$ cat src/rtl/mem_arbiter_if.sv
// Bus bundle for mem_arbiter: instruction port, data port and the shared memory handshake.
// The arbiter takes the slave view; the requesters and memory model take the master view.
interface mem_arbiter_if #(
    parameter int ADDR_W = 32,
    parameter int DATA_W = 32
);
    logic              i_req;
    logic [ADDR_W-1:0] i_addr;
    logic              i_ack;
    logic [DATA_W-1:0] i_rdata;
    logic              i_err;

    logic              d_req;
    logic              d_we;
    logic [ADDR_W-1:0] d_addr;
    logic [DATA_W-1:0] d_wdata;
    logic              d_ack;
    logic [DATA_W-1:0] d_rdata;
    logic              d_err;

    logic              mem_req;
    logic              mem_we;
    logic [ADDR_W-1:0] mem_addr;
    logic [DATA_W-1:0] mem_wdata;
    logic              mem_ready;
    logic [DATA_W-1:0] mem_rdata;

    logic              busy;

    modport slave (
        input  i_req, i_addr, d_req, d_we, d_addr, d_wdata, mem_ready, mem_rdata,
        output i_ack, i_rdata, i_err, d_ack, d_rdata, d_err,
               mem_req, mem_we, mem_addr, mem_wdata, busy
    );

    modport master (
        output i_req, i_addr, d_req, d_we, d_addr, d_wdata, mem_ready, mem_rdata,
        input  i_ack, i_rdata, i_err, d_ack, d_rdata, d_err,
               mem_req, mem_we, mem_addr, mem_wdata, busy
    );
endinterface

$ cat src/rtl/mem_arbiter.sv
// Shares one backing memory between the I-fetch refill port and the D load/store port.
// D wins ties unless it won the previous grant; a watchdog aborts stalled transactions.
module mem_arbiter #(
    parameter int ADDR_W  = 32,
    parameter int DATA_W  = 32,
    parameter int TIMEOUT = 15
) (
    input  logic           clk,
    input  logic           rst,
    mem_arbiter_if.slave   bus
);
    localparam int WD_W = $clog2(TIMEOUT + 1);
    localparam logic [WD_W-1:0] WD_LAST = WD_W'(TIMEOUT - 1);

    typedef enum logic [1:0] {
        ST_IDLE = 2'd0,
        ST_BUSY = 2'd1,
        ST_DONE = 2'd2
    } state_t;

    state_t            state_q, state_d;
    logic              owner_is_d_q, owner_is_d_d;
    logic              last_is_d_q, last_is_d_d;
    logic [WD_W-1:0]   wd_q, wd_d;
    logic              mem_we_q, mem_we_d;
    logic [ADDR_W-1:0] mem_addr_q, mem_addr_d;
    logic [DATA_W-1:0] mem_wdata_q, mem_wdata_d;
    logic [DATA_W-1:0] i_rdata_q, i_rdata_d;
    logic              i_err_q, i_err_d;
    logic [DATA_W-1:0] d_rdata_q, d_rdata_d;
    logic              d_err_q, d_err_d;
    logic              pick_d;

    always_ff @(posedge clk) begin
        if (rst) begin
            state_q      <= ST_IDLE;
            owner_is_d_q <= 1'b0;
            last_is_d_q  <= 1'b0;
            wd_q         <= '0;
            mem_we_q     <= 1'b0;
            mem_addr_q   <= '0;
            mem_wdata_q  <= '0;
            i_rdata_q    <= '0;
            i_err_q      <= 1'b0;
            d_rdata_q    <= '0;
            d_err_q      <= 1'b0;
        end else begin
            state_q      <= state_d;
            owner_is_d_q <= owner_is_d_d;
            last_is_d_q  <= last_is_d_d;
            wd_q         <= wd_d;
            mem_we_q     <= mem_we_d;
            mem_addr_q   <= mem_addr_d;
            mem_wdata_q  <= mem_wdata_d;
            i_rdata_q    <= i_rdata_d;
            i_err_q      <= i_err_d;
            d_rdata_q    <= d_rdata_d;
            d_err_q      <= d_err_d;
        end
    end

    always_comb begin
        state_d      = state_q;
        owner_is_d_d = owner_is_d_q;
        last_is_d_d  = last_is_d_q;
        wd_d         = wd_q;
        mem_we_d     = mem_we_q;
        mem_addr_d   = mem_addr_q;
        mem_wdata_d  = mem_wdata_q;
        i_rdata_d    = i_rdata_q;
        i_err_d      = i_err_q;
        d_rdata_d    = d_rdata_q;
        d_err_d      = d_err_q;
        // D takes a tie only when it did not win the previous grant
        pick_d       = bus.d_req && (!bus.i_req || !last_is_d_q);

        case (state_q)
            ST_IDLE: begin
                if (bus.i_req || bus.d_req) begin
                    owner_is_d_d = pick_d;
                    last_is_d_d  = pick_d;
                    wd_d         = '0;
                    mem_we_d     = pick_d && bus.d_we;
                    mem_addr_d   = pick_d ? bus.d_addr : bus.i_addr;
                    mem_wdata_d  = pick_d ? bus.d_wdata : '0;
                    state_d      = ST_BUSY;
                end
            end
            ST_BUSY: begin
                if (bus.mem_ready) begin
                    state_d = ST_DONE;
                    if (owner_is_d_q) begin
                        if (!mem_we_q) d_rdata_d = bus.mem_rdata;
                        d_err_d = 1'b0;
                    end else begin
                        i_rdata_d = bus.mem_rdata;
                        i_err_d   = 1'b0;
                    end
                end else if (wd_q == WD_LAST) begin
                    // watchdog expiry: complete with zero data and the error flag
                    state_d = ST_DONE;
                    if (owner_is_d_q) begin
                        d_rdata_d = '0;
                        d_err_d   = 1'b1;
                    end else begin
                        i_rdata_d = '0;
                        i_err_d   = 1'b1;
                    end
                end else begin
                    wd_d = wd_q + WD_W'(1);
                end
            end
            ST_DONE: state_d = ST_IDLE;
            default: state_d = ST_IDLE;
        endcase
    end

    assign bus.mem_req   = (state_q == ST_BUSY);
    assign bus.mem_we    = mem_we_q;
    assign bus.mem_addr  = mem_addr_q;
    assign bus.mem_wdata = mem_wdata_q;
    assign bus.i_ack     = (state_q == ST_DONE) && !owner_is_d_q;
    assign bus.d_ack     = (state_q == ST_DONE) && owner_is_d_q;
    assign bus.i_rdata   = i_rdata_q;
    assign bus.i_err     = i_err_q;
    assign bus.d_rdata   = d_rdata_q;
    assign bus.d_err     = d_err_q;
    assign bus.busy      = (state_q != ST_IDLE);

endmodule

$ cat src/flat_wrapper.sv
// flat-port wrapper written by rule: the top's interface ports become plain ports
module mem_arbiter_flat 
#(
    parameter int ADDR_W  = 32,
    parameter int DATA_W  = 32,
    parameter int TIMEOUT = 15
)
  (clk, rst, bus_i_req, bus_i_addr, bus_d_req, bus_d_we, bus_d_addr, bus_d_wdata, bus_mem_ready, bus_mem_rdata, bus_i_ack, bus_i_rdata, bus_i_err, bus_d_ack, bus_d_rdata, bus_d_err, bus_mem_req, bus_mem_we, bus_mem_addr, bus_mem_wdata, bus_busy);
  mem_arbiter_if #(.ADDR_W(ADDR_W), .DATA_W(DATA_W)) bus_i ();
  input  logic clk;
  input  logic rst;
  input wire logic [$bits(bus_i.i_req)-1:0] bus_i_req;
  input wire logic [$bits(bus_i.i_addr)-1:0] bus_i_addr;
  input wire logic [$bits(bus_i.d_req)-1:0] bus_d_req;
  input wire logic [$bits(bus_i.d_we)-1:0] bus_d_we;
  input wire logic [$bits(bus_i.d_addr)-1:0] bus_d_addr;
  input wire logic [$bits(bus_i.d_wdata)-1:0] bus_d_wdata;
  input wire logic [$bits(bus_i.mem_ready)-1:0] bus_mem_ready;
  input wire logic [$bits(bus_i.mem_rdata)-1:0] bus_mem_rdata;
  output wire logic [$bits(bus_i.i_ack)-1:0] bus_i_ack;
  output wire logic [$bits(bus_i.i_rdata)-1:0] bus_i_rdata;
  output wire logic [$bits(bus_i.i_err)-1:0] bus_i_err;
  output wire logic [$bits(bus_i.d_ack)-1:0] bus_d_ack;
  output wire logic [$bits(bus_i.d_rdata)-1:0] bus_d_rdata;
  output wire logic [$bits(bus_i.d_err)-1:0] bus_d_err;
  output wire logic [$bits(bus_i.mem_req)-1:0] bus_mem_req;
  output wire logic [$bits(bus_i.mem_we)-1:0] bus_mem_we;
  output wire logic [$bits(bus_i.mem_addr)-1:0] bus_mem_addr;
  output wire logic [$bits(bus_i.mem_wdata)-1:0] bus_mem_wdata;
  output wire logic [$bits(bus_i.busy)-1:0] bus_busy;
  assign bus_i.i_req = bus_i_req;
  assign bus_i.i_addr = bus_i_addr;
  assign bus_i.d_req = bus_d_req;
  assign bus_i.d_we = bus_d_we;
  assign bus_i.d_addr = bus_d_addr;
  assign bus_i.d_wdata = bus_d_wdata;
  assign bus_i.mem_ready = bus_mem_ready;
  assign bus_i.mem_rdata = bus_mem_rdata;
  assign bus_i_ack = bus_i.i_ack;
  assign bus_i_rdata = bus_i.i_rdata;
  assign bus_i_err = bus_i.i_err;
  assign bus_d_ack = bus_i.d_ack;
  assign bus_d_rdata = bus_i.d_rdata;
  assign bus_d_err = bus_i.d_err;
  assign bus_mem_req = bus_i.mem_req;
  assign bus_mem_we = bus_i.mem_we;
  assign bus_mem_addr = bus_i.mem_addr;
  assign bus_mem_wdata = bus_i.mem_wdata;
  assign bus_busy = bus_i.busy;
  mem_arbiter #(.ADDR_W(ADDR_W), .DATA_W(DATA_W), .TIMEOUT(TIMEOUT)) u_core (.clk(clk), .rst(rst), .bus(bus_i));
endmodule
$ cat config.mk
export PLATFORM = ihp-sg13g2
export DESIGN_NAME = mem_arbiter_flat
export DESIGN_NICKNAME = d
export VERILOG_FILES = /design/src/rtl/mem_arbiter_if.sv /design/src/rtl/mem_arbiter.sv /design/src/flat_wrapper.sv
export SDC_FILE = /design/constraint.sdc
export NUM_CORES = 1
export LEC_CHECK = 0
export CAP_MARGIN = 25
export CORE_MARGIN = 20
export CORE_UTILIZATION = 25
export DETAILED_ROUTE_END_ITERATION = 16
export DONT_BUFFER_PORTS = 1
export GPL_TIMING_DRIVEN = 0
export PLACE_DENSITY_LB_ADDON = 0.15
export SKIP_CTS_REPAIR_TIMING = 1
export SYNTH_ARGS = -nofsm -noshare
export SYNTH_HDL_FRONTEND = slang
export SYNTH_SLANG_ARGS = --single-unit
$ cat constraint.sdc
create_clock -name clk -period 1.1 [get_ports clk]
set_clock_uncertainty 0.1 [all_clocks]
set_input_delay 0.33 -clock clk [delete_from_list [all_inputs] [get_ports clk]]
set_output_delay 0.33 -clock clk [all_outputs]
set_load 0.005 [all_outputs]
==> results_dict.tcl <==
set metrics [dict create \
    multiInputGateArea_um2 4270 \
    worstPathArrival_ns 0.83 \
    grt_max_degree 17 \
    critical-path-top-delay-family "flip-flops" \
    slowest_delay_ns 0.20 \
    root_buffer "buf_8" \
    relSlewSlack 0.895 \
    min_period_over_period 1.15 \
    die-area_um2 66500 \
    worstPathRequired_ns 0.67 \
    syn_inst 682 \
    period_minus_slack_ns 1.26 \
    comb_power_share 0.117 \
    via_per_inst 5.55 \
    yosysWarningCount 1 \
    rows 56 \
    cp_cell_sequence "nor2_2 > buf_1 > inv_2" \
    die_w_um 258 \
    p_leak_uw 1.87 \
    io_buffers 0 \
    violations "fanout limit, setup timing" \
    placedCellCount 874 \
    taps 0 \
    hp-class "input pin to flip-flop" \
    maxCapViolCount 0 \
    antenna_found_initial 0 \
    antennaDiodeCount 0 \
    slew_violations 0 \
    end_kind "output pin" \
    grt_pass1_vias 5865 \
    final.setup.tns_ns -8.02 \
    htree_levels 5 \
    power_density_nw_per_um2 825 \
    drv_fanout 1 \
    grt_pass1_wl_um 48300 \
    path_clk_slew_ns 0.03 \
    ant_nets 0 \
    drt-total-wl_um 36600 \
    start_kind "flip-flop" \
    dpl_cell_area_um2 13400 \
    cp_max_fo 5 \
    clkPwrFrac 0.404 \
    nFillCells 2824 \
    fin_cells 1065 \
    p_int_uw 12600 \
    drc 0 \
    yosys.area.top_type "dfrbpq_1" \
    yosysUniqueCellTypes 31 \
    area.sequential_um2 6780 \
    worst-setup-path-type "flip-flop to output pin" \
    pre_cts_ws_ns -0.618 \
    yosysSeqAreaShare 0.570 \
    yosysMostFrequentCell "dfrbpq_1" \
    worstMarginPinSlew_ns 0.262 \
    initial_core_util 0.258 \
    ys_ff_latch 138 \
    hpwlAfterDp_um 27800 \
    cts.sinks 138 \
    syn_to_final_growth_pct 58.1 \
    grt_setup_unrepaired "yes" \
    cp_num_cells 3 \
    gp_congestion 0.588 \
    power_switching_uw 2850 \
    sw_frac_of_total 0.184 \
    r2r_cells 10 \
    yosysTopAreaCellShare 0.570 \
    wl_per_cell_um 34.3 \
    core_area_um2 46000 \
    cts_inserted_buffers 49 \
    dr.first_iter.drc_count 220 \
    track_usage 0.0673 \
    clock_path_buffers 3 \
    synth.top_cells.by_count "138 x dfrbpq_1, 132 x o21ai_1, 101 x a21oi_1" \
    synth_area_um2 11900 \
    run_status "complete, but fails checks" \
    finalHoldViolations 0 \
    fmax_mhz 791 \
    critPathSlowestCell "dfrbpq_2" \
    hold_depth 2 \
    crit_buf_inv 2 \
    firstDrtPassIters 4 \
    synth-main-ff-cell "dfrbpq_1" \
    io_pins 269 \
    synthTopCellsByArea "dfrbpq_1 57%, o21ai_1 10%, a21oi_1 7.7%" \
    clock_latency_ns 0.36 \
    cts_tree "done" \
    grt_overflow 0 \
    setup_viol 131 \
    drive_above_1_share 0.217 \
    die_height_um 258 \
    vias 5915 \
    nets 1191 \
    sequentialPowerShare 0.479 \
    syn_avg_cell_area_um2 17.4 \
    vdd_ir_drop_max_mv 10.5 \
    fin_area_um2 18800 \
    fin_ws_ns -0.164 \
]
## routing by layer
layer   share of wire  wire length, um  global-route usage
Metal5              0                0                   0
Metal4          0.014              528                   0
Metal3           0.48            17600               0.120
Metal2           0.51            18500               0.152
## metrics by stage
stage	hold slack, ns	total power [uW]	utilization
after floorplan	0.170	8010	-
after global placement	0.195	8330	0.282
after detailed placement	0.200	8400	0.290
after CTS	-0.0650	14700	0.324
after global routing	0.00137	16100	0.407
final	0.0169	15500	0.407
## flip-flops by register name (all words and copies together), names as in the netlist, 2 cells and up
register / flops
u_core.bus.i_rdata: 32
u_core.bus.mem_wdata: 32
u_core.bus.mem_addr: 32
u_core.wd_q: 4
u_core.bus.d_rdata: 32
u_core.state_q: 2
## power groups by stage
stage	Combinational, uW	Sequential [uW]	Clock (uW)
after floorplan	654	7360	0
after global placement	852	7480	0
after detailed placement	918	7480	0
after CTS	922	7420	6400
after global routing	1950	7450	6670
final	1810	7410	6250
## worst paths after layout
path	startpoint	to	slack [ns]
worst min-delay path	bus_mem_rdata[4]	u_core.bus.d_rdata[4]$_SDFFE_PP0P_	0.02
worst min register to register	u_core.bus.mem_wdata[16]$_SDFFE_PP0P_	u_core.bus.mem_wdata[16]$_SDFFE_PP0P_	0.20
worst max register to register	u_core.owner_is_d_q$_SDFFE_PP0P_	u_core.bus.d_rdata[0]$_SDFFE_PP0P_	-0.15
worst max-delay path	u_core.state_q[0]$_SDFFE_PP0P_	bus_busy	-0.16
## cell usage in the layout (no fill, tap or decap), types with 31 or more instances in the layout
cell type      synthesis  layout
tiehi                  1     138
o21ai_1              132     132
dfrbpq_1             138     129
a21oi_1              101      81
buf_8                 10      80
buf_1                 19      69
dlygate4sd3_1          0      67
buf_16                 1      58
nand2_1               71      50
inv_1                 40      48
nand3_1               38      38
a21o_1                32      32
a22oi_1               31      31
## layout make-up
cell class              count  share of cell area
inverters                  41              0.0126
tie cells                 138              0.0534
clock buffers              49              0.0802
repair buffers            196               0.197
flip-flops and latches    138               0.361
multi-input cells         437               0.228
clock inverters            10             0.00290
plain buffers              56              0.0650
## logic make-up (layout without fill, tap and decap cells)
group / after synthesis / after routing / synth area share
simple gates: 139 / 139 / 0.0982
xor+xnor: 1 / 1 / 0.00122
flops: 138 / 138 / 0.570
compound gates: 297 / 297 / 0.242
buf+inv: 106 / 352 / 0.0875
other cells: 1 / 138 / 0.000612
Note: power is estimated with default switching activity, not from simulation.
